File: src/rtl/vt_pkg.sv
// Shared virtual-time definitions used by the time-driven pipeline stages.
package vt_pkg;

  localparam int TIME_SCALE_WIDTH = 32;

  typedef logic [TIME_SCALE_WIDTH-1:0] vt_t;

  typedef enum logic {
    SLOT_EMPTY,
    SLOT_HOLD
  } slot_state_t;

  // Modular compare: a timestamp is due once now - ts lands in the lower half of the ring.
  function automatic logic vt_is_due(vt_t now, vt_t ts);
    vt_t diff;
    diff = now - ts;
    return ~diff[TIME_SCALE_WIDTH-1];
  endfunction

endpackage

File: src/rtl/vt_sync_fifo.sv
// Synchronous first-word-fall-through FIFO with occupancy count and flush.
module vt_sync_fifo
  import vt_pkg::*;
#(
  parameter int WIDTH = 64,
  parameter int DEPTH = 8
) (
  input  logic                     clk,
  input  logic                     rst_n,
  input  logic                     flush,
  input  logic                     push,
  input  logic                     pop,
  input  logic [WIDTH-1:0]         wdata,
  output logic [WIDTH-1:0]         rdata,
  output logic                     full,
  output logic                     empty,
  output logic [$clog2(DEPTH):0]   level
);

  localparam int AW = $clog2(DEPTH);
  localparam int LW = AW + 1;

  logic [WIDTH-1:0] mem [DEPTH];
  logic [AW-1:0]    wr_ptr;
  logic [AW-1:0]    rd_ptr;
  logic             do_push;
  logic             do_pop;

  assign full    = (level == LW'(DEPTH));
  assign empty   = (level == '0);
  assign do_push = push & ~full & ~flush;
  assign do_pop  = pop & ~empty & ~flush;
  assign rdata   = mem[rd_ptr];

  // Storage carries no reset; occupancy and pointers define what is valid.
  always_ff @(posedge clk) begin
    if (do_push) mem[wr_ptr] <= wdata;
  end

  always_ff @(posedge clk or negedge rst_n) begin
    if (!rst_n) begin
      wr_ptr <= '0;
      rd_ptr <= '0;
      level  <= '0;
    end else if (flush) begin
      wr_ptr <= '0;
      rd_ptr <= '0;
      level  <= '0;
    end else begin
      if (do_push) wr_ptr <= wr_ptr + AW'(1);
      if (do_pop)  rd_ptr <= rd_ptr + AW'(1);
      case ({do_push, do_pop})
        2'b10:   level <= level + LW'(1);
        2'b01:   level <= level - LW'(1);
        default: level <= level;
      endcase
    end
  end

endmodule

File: src/rtl/vt_event_scheduler.sv
// Buffers timestamped events and releases each one into a registered output
// slot once the virtual clock reaches its timestamp; counts late releases.
module vt_event_scheduler #(
  parameter int TIME_SCALE_WIDTH = vt_pkg::TIME_SCALE_WIDTH,
  parameter int DATA_WIDTH       = 32,
  parameter int DEPTH            = 8,
  parameter int LATE_CNT_WIDTH   = 16
) (
  input  logic                        clk,
  input  logic                        rst_n,
  input  logic [TIME_SCALE_WIDTH-1:0] virtual_time,
  input  logic                        in_valid,
  output logic                        in_ready,
  input  logic [TIME_SCALE_WIDTH-1:0] in_ts,
  input  logic [DATA_WIDTH-1:0]       in_data,
  output logic                        out_valid,
  input  logic                        out_ready,
  output logic [DATA_WIDTH-1:0]       out_data,
  output logic [TIME_SCALE_WIDTH-1:0] out_ts,
  output logic                        out_late,
  input  logic                        flush,
  output logic [LATE_CNT_WIDTH-1:0]   late_count,
  output logic [$clog2(DEPTH):0]      level
);

  import vt_pkg::*;

  localparam int FW = TIME_SCALE_WIDTH + DATA_WIDTH;

  logic [FW-1:0]               head;
  logic [TIME_SCALE_WIDTH-1:0] head_ts;
  logic [DATA_WIDTH-1:0]       head_data;
  logic [TIME_SCALE_WIDTH-1:0] diff;
  logic                        full;
  logic                        empty;
  logic                        push;
  logic                        due;
  logic                        slot_free;
  logic                        load;
  slot_state_t                 state;

  assign in_ready  = ~full;
  assign push      = in_valid & ~full & ~flush;
  assign {head_ts, head_data} = head;
  assign diff      = virtual_time - head_ts;
  assign due       = ~diff[TIME_SCALE_WIDTH-1];
  assign slot_free = (state == SLOT_EMPTY) | out_ready;
  assign load      = ~empty & due & slot_free & ~flush;

  vt_sync_fifo #(
    .WIDTH (FW),
    .DEPTH (DEPTH)
  ) u_fifo (
    .clk   (clk),
    .rst_n (rst_n),
    .flush (flush),
    .push  (push),
    .pop   (load),
    .wdata ({in_ts, in_data}),
    .rdata (head),
    .full  (full),
    .empty (empty),
    .level (level)
  );

  // A due head is loaded whenever the slot is empty or being drained this cycle.
  always_ff @(posedge clk or negedge rst_n) begin
    if (!rst_n) begin
      state      <= SLOT_EMPTY;
      out_valid  <= 1'b0;
      out_data   <= '0;
      out_ts     <= '0;
      out_late   <= 1'b0;
      late_count <= '0;
    end else if (flush) begin
      state      <= SLOT_EMPTY;
      out_valid  <= 1'b0;
      out_data   <= '0;
      out_ts     <= '0;
      out_late   <= 1'b0;
      late_count <= '0;
    end else if (load) begin
      state     <= SLOT_HOLD;
      out_valid <= 1'b1;
      out_data  <= head_data;
      out_ts    <= head_ts;
      out_late  <= |diff;
      if ((|diff) && !(&late_count)) late_count <= late_count + LATE_CNT_WIDTH'(1);
    end else if (state == SLOT_HOLD && out_ready) begin
      state     <= SLOT_EMPTY;
      out_valid <= 1'b0;
    end
  end

endmodule

File: config.mk
export PLATFORM = ihp-sg13g2
export DESIGN_NAME = vt_event_scheduler
export DESIGN_NICKNAME = d
export VERILOG_FILES = /design/src/rtl/vt_pkg.sv /design/src/rtl/vt_sync_fifo.sv /design/src/rtl/vt_event_scheduler.sv
export SDC_FILE = /design/constraint.sdc
export NUM_CORES = 1
export LEC_CHECK = 0
export BUFFER_PORTS_ARGS = -buffer_cell sg13g2_buf_2
export CORE_MARGIN = 18
export CORE_UTILIZATION = 30
export CTS_CLUSTER_DIAMETER = 120
export CTS_CLUSTER_SIZE = 6
export DETAILED_ROUTE_END_ITERATION = 16
export GPL_TIMING_DRIVEN = 0
export SLEW_MARGIN = 15
export SYNTH_ARGS = -nofsm -noshare
export SYNTH_HDL_FRONTEND = slang
export SYNTH_HIERARCHICAL = 1
export SYNTH_SLANG_ARGS = --single-unit
File: constraint.sdc
create_clock -name clk -period 3.3 [get_ports clk]
set_input_delay 0.825 -clock clk [delete_from_list [all_inputs] [get_ports clk]]
set_output_delay 0.825 -clock clk [all_outputs]
set_load 0.02 [all_outputs]
Word level (Yosys, flattened, before mapping). Memories as Yosys holds them, arrays and structs flattened. Index checks and enable logic that the tools add are counted.

ROM bits: 0. Register bits after elaboration: 92. Memory bits (writable): 512. Latch bits: 0. Logic and storage cells: 66. Bits of input ports: 101. Memories: 1.

Memory list: u_fifo.mem (depth 8, bits a word 64, rd ports 1, clocked after Yosys merged registers in 0, wr ports 1, RTL line vt_sync_fifo.sv:23) `logic [WIDTH-1:0] mem [DEPTH];`.

Add/subtract/negate cells: 6. Magnitude comparators: 0. Reductions and logical operators: 13. Div/mod/pow operators: 0. Multiplexer cells: 20. Eq/ne operators: 3. Bitwise operators: 15. $mul: 0. Shift-type cells: 0.

Operators with widths (count): $mux 32 (4); $mux 16 (3); $reduce_or 32->1 (1); $sub 32x32->32 (1); $add 16x1->16 const B (1); $reduce_and 16->1 (1); $mux 3 (4); $and 1x1->1 (9); $pmux 4 s2 (1); $reduce_bool 2->1 (4); $mux 1 (7); $add 3x1->3 const B (2); $reduce_bool 3->1 (2); $not 1->1 (5); $add 4x1->4 const B (1); $eq 4x4->1 const B (1); $logic_not 4->1 (1); $mux 4 (1); $sub 4x1->4 const B (1); $eq 2x1->1 const B (1); $eq 2x2->1 const B (1); $logic_and 1x1->1 (2); $reduce_and 2->1 (1); $logic_not 1->1 (1); $or 1x1->1 (1).

Longest topological paths before layout. Gate-level depths: netlist of run 1. An unclocked memory read counts as a cell.

Depth in word-level cells: 11. Depth in mapped cells: 28.

Hierarchy. The synthesis of run 1 kept the hierarchy.

By module, submodules not included: vt_sync_fifo (area each 43727.0 um^2, cells each 1472, times used 1); vt_event_scheduler (area each 10739.2 um^2, cells each 799, times used 1).

Worst setup path after synthesis of run 1. No wires, ideal clock.

Path type: register to register. Start point: register u_fifo.rd_ptr[2]. End point: register u_fifo.level[1]. Path buffers: 8. Path slack: 0.041 ns. Data arrival time: 3.121 ns. Required time: 3.162 ns. Library setup time: 0.138 ns. Cell stages (with the launch flop): 26. Cell sequence: dfrbpq_1 -> buf_2 -> buf_1 -> mux4_1 -> mux2_1 -> nand2b_1 -> a221oi_1 -> or3_1 -> a21oi_1 -> a21o_1 -> buf_4 -> a21oi_2 -> o21ai_1 -> a22oi_1 -> xnor2_1 -> nand2_1 -> buf_4 -> inv_8 -> buf_8 -> buf_2 -> buf_1 -> buf_1 -> nand2b_1 -> a21oi_1 -> o21ai_1 -> a221oi_1.

Word-level cells in the longest chain between the ends: 11. Elaborated cells between the ends (all ways): 13.

RTL lines: from (decl) (RTL line vt_sync_fifo.sv:25) `logic [AW-1:0] rd_ptr;`; from (signal assigned) (RTL line vt_sync_fifo.sv:51) `if (do_pop) rd_ptr <= rd_ptr + AW'(1);`; $mem_v2 8x64 (*); via head[36] (RTL line vt_event_scheduler.sv:30) `logic [FW-1:0] head;`; $sub 32x32->32 (*) (RTL line vt_event_scheduler.sv:45) `assign diff = virtual_time - head_ts;`; $not 1->1 (*) (RTL line vt_event_scheduler.sv:46) `assign due = ~diff[TIME_SCALE_WIDTH-1];`; $and 1x1->1 (*) (3 in a row) (RTL line vt_event_scheduler.sv:48) `assign load = ~empty & due & slot_free & ~flush;`; via load (RTL line vt_event_scheduler.sv:39) `logic load;`; $and 1x1->1 (*) (2 in a row) (RTL line vt_sync_fifo.sv:32) `assign do_pop = pop & ~empty & ~flush;`; $eq 2x1->1 or $eq 2x2->1 (tied branches) (RTL line vt_sync_fifo.sv:52) `case ({do_push, do_pop})`; $pmux 4 s2 (RTL line vt_sync_fifo.sv:52); $mux 4 (RTL line vt_sync_fifo.sv:45) `end else if (flush) begin`; to (signal assigned) (RTL line vt_sync_fifo.sv:53) `2'b10: level <= level + LW'(1);`; to (signal assigned) (RTL line vt_sync_fifo.sv:54) `2'b01: level <= level - LW'(1);`; to (signal assigned) (RTL line vt_sync_fifo.sv:55) `default: level <= level;`; to (decl) (RTL line vt_sync_fifo.sv:17) `output logic [$clog2(DEPTH):0] level`.

Mark *: on every way through the listed nets, which the timed path passes. The rest lies on a longest branch. A chain may end at the register's enable or synchronous reset.

Worst setup path in the final report of run 1. Ends and elaborated chain as after synthesis.

==> impl_metrics.toml, run 1 <==
[run_status]
outcome = "finished with violations"
failing_checks = "fanout limit, setup timing"

[die]
placeableCoreArea_um2 = 180000
die_area_um2 = 214000
number_of_tap_cells_inserted = 0
floorplan.die.width_um = 462
num_io_pins = 188
initial_core_util_pct = 30.2
die_h_um = 462
rows = 112

[pwr]
fin_total_pwr_w = 0.0212
leakage_nw = 7510
power_density_nw_per_um2 = 308
irDropWorstVdd_mv = 7.61

[global_routing]
track_usage_pct = 7.59
grt_remaining_overflow = 0
grt_start_max_net_pins = 17
antenna_found_initial = 0
grt_pass1_wl_um = 181000
grt_pass1_vias = 21280

[route]
drt_first_pass_iters = 5
dr.first_iter.drc_count = 956
wire_per_inst_um = 38.8
metal4WireLength_um = 2030
routed-via-count = 19785
metal2_wire_length_um = 63000
via_per_inst = 6.04
detail_route.drc_violations = 0
wl_metal3_um = 62000
routed_wl_um = 127000
antenna_left = 0

[synthesis]
ys_types = 39
synth_area_leader_cell = "dfrbpq_1"
synthCells = 2271
synth.avg_cell_area_um2 = 24.0
synth_top_cell_area_share_pct = 54.3
yosys_warnings = 4
synthFlopType = "dfrbpq_1"
synth_top_cells_by_area = "dfrbpq_1 54%, mux2_1 20%, mux4_1 9.0%"
synth_area_um2 = 54500
postSynthRegisterBits = 604
share_of_the_yosys_chip_area_belonging_to_registers_pct = 54.3

[hold_path]
worst_hold_startpoint = "out_ts[16]"
timing.hold.worst_path_depth = 2
hold_path.class = "register to register"

[timing]
period_needed_ns = 3.55
max_clock_freq_ghz = 0.282
finalHoldViolations = 0
timing_worst_slew_pin_value_ns = 0.531
worst_slack_ns = -0.250
grt_setup_unrepaired = "true"
report.final.setup_viol = 66
final-max-slew-violation-count = 0
worst_slew_margin_rel_pct = 78.8
max_fanout_violation_count = 1
holdWs_ns = 0.292
worst_clock_skew_ns = 0.0176
fin_tns_setup_ns = -3.88
final.period_utilization_pct = 108

[critical_path]
crit_required_ns = 3.50
setup.worst_path.start = "u_fifo/rd_ptr[2]"
worstSetupStartpointType = "register"
reg2reg_launch_point = "u_fifo/rd_ptr[2]"
end_kind = "register"
critical_path_arrival_ns = 3.75
timing.critical_path.mode_cell = "buf_16"
cpMaxStageDelayCell = "mux4_1"
criticalPathCategory = "register to register"
critPathMaxFanout = 7
worst_path_largest_cell_delay_ns = 0.21
worst-r2r-cell-count = 32

[layout]
area_of_combinational_cells_with_multiple_inputs_um2 = 22300
layoutNonFillerInstCount = 3273
fillers = 10714
num-nets-final = 3363
most_used_cells_in_the_layout_excluding_fill_and_tap_cells = "604 x dfrbpq_1, 578 x mux2_1, 512 x tiehi"
design_area_um2 = 68700
area_growth_syn_to_layout_pct = 26.1
mostFrequentLayoutCell = "dfrbpq_1"
final_layout_size_suffix_gt1_share_pct = 15.2
sequential_cell_area_um2 = 29600
antenna_cells = 0

[clock_tree]
tritoncts = "done"
cts-buffers-inserted = 118
cts.reportedPaths.clkPinSlew_ns = 0.02
ctsRootBufferMaster = "buf_16"
insertion_delay_ns = 0.36
tritoncts_num_sinks = 604
cts_hold_buf = 0
cts.htree.levels = 4
clock_path_buffers = 3

[place]
dp_hpwl_um = 96500
numPortBuffers = 117
placed_cells_incl_taps = 3035
gp_routability_congestion = 0.514
dpl-instance-area_um2 = 60200

[run]
drv.max_cap_violation_count = 0
==> through the flow <==
step	utilization, %	worst slack, ns
floorplan	-	0.0408
global placement	32.9	-1.34
detailed placement	33.4	-2.29
CTS	37.7	-0.227
global route	38.1	-0.396
finish	38.1	-0.250
==> area by class of cell <==
cell class              instances  area share [%]
inverters                      51           0.433
clock buffers                 129            8.52
plain buffers                 209            4.36
multi-input cells            1397            32.5
repair buffers                369            5.71
flip-flops and latches        604            43.1
tie cells                     512            5.41
clock inverters                 2          0.0159
==> power by group <==
part	switching [W]	internal, W
Sequential	0.000198	0.0107
Clock	0.00254	0.00566
Combinational	0.00100	0.00105
Total	0.00374	0.0174
==> registers in the layout, summed over array words and instances (netlist names) <==
register	cells
u_fifo/wr_ptr	3
u_fifo/mem	512
out_data	32
out_ts	32
late_count	16
u_fifo/rd_ptr	3
out_late	1
state	1
u_fifo/level	4
==> cells by family (layout without fill, tap and decap cells) <==
logic type	count (synthesis)	in the layout	share of synthesized area (%)
multiplexers	723	723	28.8
AND/OR/NAND/NOR	461	461	7.55
flip-flops	604	604	54.3
buffers and inverters	269	760	5.16
XOR/XNOR	27	27	0.720
other	1	512	0.0133
AO/OA/AOI/OAI	186	186	3.46
==> worst max-delay path, delay by kind of cell, from the launching register on <==
kind                   cells  cell delay [ns]
AO/OA/AOI/OAI              9             1.12
buffers and inverters     16             1.20
multiplexers               2             0.37
XOR/XNOR                   1             0.13
flip-flops                 1             0.18
AND/OR/NAND/NOR            4             0.36
==> cell usage after synthesis (all sizes together), types with 7 or more instances <==
library cell and n:
a21o 17, a21oi 51, a221oi 20, a22oi 7, and3 9, buf 218
dfrbpq 604, inv 51, mux2 595, mux4 128, nand2 163, nand2b 39
nand3 37, nand4 18, nor2 61, nor2b 40, nor3 27, nor4 23
o21ai 91, or2 7, or3 9, or4 10, xnor2 14, xor2 13
==> metal layers <==
layer   part of all wire (%)  track usage (%)  vias up
Metal5                0.0063                0        -
Metal4                   1.6           0.0619        4
Metal3                    49             13.5      352
Metal2                    50             17.1     9152
Metal1                     -                -    10277
==> what timing repair did <==
action / 4_1_cts / 5_1_grt
setup buffers: 95 / 45
gates resized for setup: 212 / 59
pin swaps: 40 / 29
endpoints found under the setup margin: 185 / 192
==> worst paths after layout <==
kind | slack, ns | end
setup / recovery | -0.25 | u_fifo/level[1]
hold / removal | 0.29 | out_ts[16]
setup reg to reg | -0.25 | u_fifo/level[1]
hold reg to reg | 0.29 | out_ts[16]
max in group asynchronous | 1.34 | u_fifo/level[0]
min in group asynchronous | 1.16 | out_ts[24]
(Power assumes the default switching activity.)
==> run 2: changes to the inputs <==
- BUFFER_PORTS_ARGS: -buffer_cell sg13g2_buf_2 -> -buffer_cell sg13g2_buf_4
- SKIP_CTS_REPAIR_TIMING: not set -> 1
==> impl_metrics.toml, run 2 (synthesis gave the netlist of run 1 again) <==
[run_status]
outcome = "finished with violations"
failing_checks = "fanout limit, setup timing"

[layout]
num-nets-final = 3325
area_growth_syn_to_layout_pct = 26.0
mostFrequentLayoutCell = "dfrbpq_1"
final_layout_size_suffix_gt1_share_pct = 14.5
antenna_cells = 0
top_regs = "u_fifo/mem (512), out_data (32), out_ts (32)"
max_reg_flops = 512
most_flop_heavy_register = "u_fifo/mem"
most_used_cells_in_the_layout_excluding_fill_and_tap_cells = "603 x dfrbpq_1, 580 x mux2_1, 512 x tiehi"

[critical_path]
criticalPathCategory = "register to register"
timing.critical_path.mode_cell = "buf_16"
cpMaxStageDelayCell = "a221oi_1"
critPathMaxFanout = 8
crit_required_ns = 3.50
end_kind = "register"
worst_path_largest_cell_delay_ns = 0.24
worstSetupStartpointType = "register"
critical_path_arrival_ns = 3.73

[route]
wire_per_inst_um = 38.8
routed_wl_um = 125000
antenna_left = 0
routed-via-count = 19717
dr.first_iter.drc_count = 852
drt_first_pass_iters = 5
detail_route.drc_violations = 0
via_per_inst = 6.09

[run]
drv.max_cap_violation_count = 0

[pwr]
seqPwrFrac_pct = 51.6
switching_power_w = 0.00373
power.clock.fraction_pct = 38.8
combPwrFrac_pct = 9.5
leakage_nw = 7530
power_density_nw_per_um2 = 308
power_report.internal_total_w = 0.0174
netSwitchingFraction_pct = 17.6
irDropWorstVdd_mv = 6.25

[timing]
final.period_utilization_pct = 107
timing_worst_slew_pin_value_ns = 0.534
final-max-slew-violation-count = 0
worst_clock_skew_ns = 0.0206
max_fanout_violation_count = 1
worst_slew_margin_rel_pct = 78.7
period_needed_ns = 3.53
fin_tns_setup_ns = -6.68
report.final.setup_viol = 61
finalHoldViolations = 0
grt_setup_unrepaired = "true"
worst_slack_ns = -0.230
max_clock_freq_ghz = 0.283

[global_routing]
track_usage_pct = 7.40
antenna_found_initial = 2
grt_pass1_vias = 20868
grt_pass1_wl_um = 176000
grt_start_max_net_pins = 17
grt_remaining_overflow = 0

[clock_tree]
tritoncts_num_sinks = 604
cts-buffers-inserted = 118
tritoncts = "done"
clock_path_buffers = 3
cts.reportedPaths.clkPinSlew_ns = 0.03
insertion_delay_ns = 0.37
cts.htree.levels = 4
ctsRootBufferMaster = "buf_16"

[hold_path]
hold_path.class = "register to register"

[die]
initial_core_util_pct = 30.2
num_io_pins = 188
die_h_um = 462
rows = 112
die_area_um2 = 214000
placeableCoreArea_um2 = 180000
floorplan.die.width_um = 462
number_of_tap_cells_inserted = 0

[place]
dp_worst_setup_slack_ns = -2.29
dp_hpwl_um = 96400
numPortBuffers = 117
gp_routability_congestion = 0.517
-- run 2: final timing paths --
kind                                  startpoint              end  slack (ns)  depth (start not counted)
worst max-delay path            u_fifo/rd_ptr[2]  u_fifo/level[1]       -0.23                         30
worst min-delay path                  out_ts[25]       out_ts[25]        0.29                          2
worst max register to register  u_fifo/rd_ptr[2]  u_fifo/level[1]       -0.23                         30
worst min register to register        out_ts[25]       out_ts[25]        0.29                          2
max in group asynchronous                  rst_n      out_data[3]        1.28                          5
min in group asynchronous                  rst_n        out_ts[7]        1.25                          3
-- run 2: power groups by stage --
stage | clock network (W) | logic (W) | registers (W)
after floorplan | 0 | 0.00137 | 0.0109
after global placement | 0 | 0.00181 | 0.0110
after detailed placement | 0 | 0.00185 | 0.0110
after CTS | 0.00826 | 0.00187 | 0.0109
after global routing | 0.00854 | 0.00219 | 0.0110
final | 0.00821 | 0.00201 | 0.0109
-- run 2: area by class of cell --
type | instances | area (um^2)
Inverter | 51 | 296
Clock inverter | 2 | 10.9
Sequential cell | 604 | 29600
Tie cell | 512 | 3720
Buffer | 208 | 2950
Clock buffer | 129 | 5850
Multi-Input combinational cell | 1397 | 22200
Fill cell | 10628 | 112000
Timing Repair Buffer | 332 | 3970
-- run 2: worst max-delay path: cells and delay by family (launching register included) --
kind                      cells  cell delay, ns
DFF                           1            0.18
muxes                         2            0.36
and+or+nand+nor               4            0.46
AOI/OAI and AO/OA             9            1.17
buffers and inverters        14            0.99
xor gates and xnor gates      1            0.19
-- run 2: through the flow --
stage                     power [W]  instance area, um^2  std cells  util (%)  hold slack [ns]
after floorplan              0.0123                58200       2782         -            0.299
after global placement       0.0128                59900       2899      33.2            0.289
after detailed placement     0.0128                60900       3035      33.8            0.289
after CTS                    0.0211                66700       3166      37.0            0.298
after global routing         0.0217                68600       3235      38.1            0.310
final                        0.0211                68600       3235      38.1            0.294
-- run 2: per-layer routing --
| layer | routed length, um | vias up | global-route usage, % | share of wire, % |
|---|---|---|---|---|
| Metal1 | - | 10207 | - | - |
| Metal2 | 62100 | 9199 | 16.5 | 50 |
| Metal3 | 61100 | 295 | 13.3 | 49 |
| Metal4 | 2180 | 16 | 0.0832 | 1.7 |
| Metal5 | 105 | - | 0 | 0.084 |
==> run 3: changes to the inputs <==
- SKIP_CTS_REPAIR_TIMING: 1 -> not set
==> impl_metrics.toml, run 3 (synthesis gave the netlist of run 1 again) <==
[timing]
grt_setup_unrepaired = "true"
fin_tns_setup_ns = 0
worst_clock_skew_ns = 0.0254
worst_slew_margin_rel_pct = 79.2
final-max-slew-violation-count = 0
final.period_utilization_pct = 99.5
report.final.setup_viol = 0
timing_worst_slew_pin_value_ns = 0.522
finalHoldViolations = 0
max_fanout_violation_count = 1
period_needed_ns = 3.28
holdWs_ns = 0.294
max_clock_freq_ghz = 0.304

[pwr]
leakage_nw = 7520
switching_power_w = 0.00375
power.clock.fraction_pct = 38.8
netSwitchingFraction_pct = 17.7
power_report.internal_total_w = 0.0174
irDropWorstVdd_mv = 7.07
seqPwrFrac_pct = 51.5
power_density_nw_per_um2 = 306
combPwrFrac_pct = 9.7

[critical_path]
crit_required_ns = 3.53
worstSetupStartpointType = "register"
reg2reg_launch_point = "u_fifo/rd_ptr[0]"
setup.worst_path.start = "u_fifo/rd_ptr[0]"
critPathMaxFanout = 8
criticalPathCategory = "register to register"
critical_path_arrival_ns = 3.52
end_kind = "register"

[global_routing]
track_usage_pct = 7.51
grt_start_max_net_pins = 17
grt_remaining_overflow = 0
grt_pass1_wl_um = 179000
antenna_found_initial = 2
grt_pass1_vias = 21135

[die]
floorplan.die.width_um = 462
placeableCoreArea_um2 = 180000
number_of_tap_cells_inserted = 0
die_area_um2 = 214000
die_h_um = 462
rows = 112
num_io_pins = 188
initial_core_util_pct = 30.2

[clock_tree]
clock_path_buffers = 3
ctsRootBufferMaster = "buf_16"
tritoncts = "done"
cts.htree.levels = 4
cts_hold_buf = 0
cts.reportedPaths.clkPinSlew_ns = 0.02
cts-buffers-inserted = 118
tritoncts_num_sinks = 604
insertion_delay_ns = 0.37

[layout]
most_used_cells_in_the_layout_excluding_fill_and_tap_cells = "602 x dfrbpq_1, 576 x mux2_1, 512 x tiehi"
most_flop_heavy_register = "u_fifo/mem"
fillers = 10583
final_core_util_pct = 38.4
antenna_cells = 0
top_regs = "u_fifo/mem (512), out_data (32), out_ts (32)"
mostFrequentLayoutCell = "dfrbpq_1"
area_of_combinational_cells_with_multiple_inputs_um2 = 22300
design_area_um2 = 69200
layoutNonFillerInstCount = 3244
final_layout_size_suffix_gt1_share_pct = 15.6
area_growth_syn_to_layout_pct = 27.0
num-nets-final = 3334
max_reg_flops = 512
sequential_cell_area_um2 = 29600

[run]
drv.max_cap_violation_count = 0

[place]
dpl-instance-area_um2 = 60900
numPortBuffers = 117
dp_hpwl_um = 96400
gp_routability_congestion = 0.517
placed_cells_incl_taps = 3035

[route]
drt_first_pass_iters = 4
routed-via-count = 19814
dr.first_iter.drc_count = 894
wire_per_inst_um = 38.9
routed_wl_um = 126000
detail_route.drc_violations = 0
via_per_inst = 6.11
antenna_left = 0

[hold_path]
hold_path.class = "register to register"
worst_hold_startpoint = "out_ts[10]"

[run_status]
failing_checks = "fanout limit"
outcome = "finished with violations"
==> run 3: changes by cell type in the layout (fill, tap and decap cells not counted), moves of 4 or more <==
cell    previous run  this run
nor4_1            13         9
nor3_1            26        21
nor4_2            10        14
buf_4            150       154
buf_1            260       253
buf_2             40        31
buf_8             73        92
mux2_2            15        19
mux2_1           580       576
nor3_2             1         6
==> run 3: layout make-up <==
type                       instances  area share, %
buffer                           208           4.42
clock buffer                     129           8.46
clock inverter                     2         0.0157
inverter                          51          0.427
multi-input combinational       1397           32.3
sequential                       604           42.8
tie                              512           5.37
timing repair buffer             341           6.25
==> run 3: final timing paths <==
kind,slack (ns),to,depth (start not counted)
min,0.29,out_ts[10],2
max reg2reg,0.02,late_count[9],19
max,0.02,late_count[9],19
min reg2reg,0.29,out_ts[10],2
max in group asynchronous,1.26,u_fifo/rd_ptr[1],5
min in group asynchronous,1.26,out_ts[25],3
==> run 3: routing by layer <==
metal	wire, um	vias up	part of all wire (%)	track usage (%)
Metal5	34	-	0.027	0
Metal3	61600	332	49	13.5
Metal2	62600	9246	50	16.8
Metal4	1970	6	1.6	0.0832
Metal1	-	10230	-	-
==> run 3: repair_timing <==
action,CTS,global route
setup endpoints to repair,181,128
resized for setup,213,97
endpoints found under the hold margin,0,0
pin swaps,47,41
setup buffers,65,29
==> run 3: worst max-delay path, cell delays in order, from the launching register on <==
cell and delay [ns]:
dfrbpq_1 0.18, buf_8 0.10, buf_8 0.10, buf_8 0.12
mux4_1 0.24, mux2_2 0.19, nand2b_1 0.12, nand4_1 0.07
nand4_1 0.19, a21oi_2 0.16, buf_8 0.11, mux2_1 0.17
or4_1 0.18, nor4_2 0.15, nand4_1 0.18, nor4_2 0.16
nand4_1 0.32, buf_4 0.18, nand4_1 0.06, mux2_1 0.17
==> run 3: through the flow <==
| step | setup WS [ns] | total power, W |
|---|---|---|
| finish | 0.0151 | 0.0212 |
| CTS | -0.108 | 0.0212 |
| global placement | -1.31 | 0.0128 |
| floorplan | 0.0408 | 0.0123 |
| global route | -0.152 | 0.0217 |
| detailed placement | -2.29 | 0.0128 |
==> run 3: power groups by stage <==
stage / Clock, W / Sequential (W) / Combinational (W)
after floorplan: 0 / 0.0109 / 0.00137
after global placement: 0 / 0.0110 / 0.00181
after detailed placement: 0 / 0.0110 / 0.00185
after CTS: 0.00826 / 0.0109 / 0.00198
after global routing: 0.00854 / 0.0110 / 0.00223
final: 0.00822 / 0.0109 / 0.00206
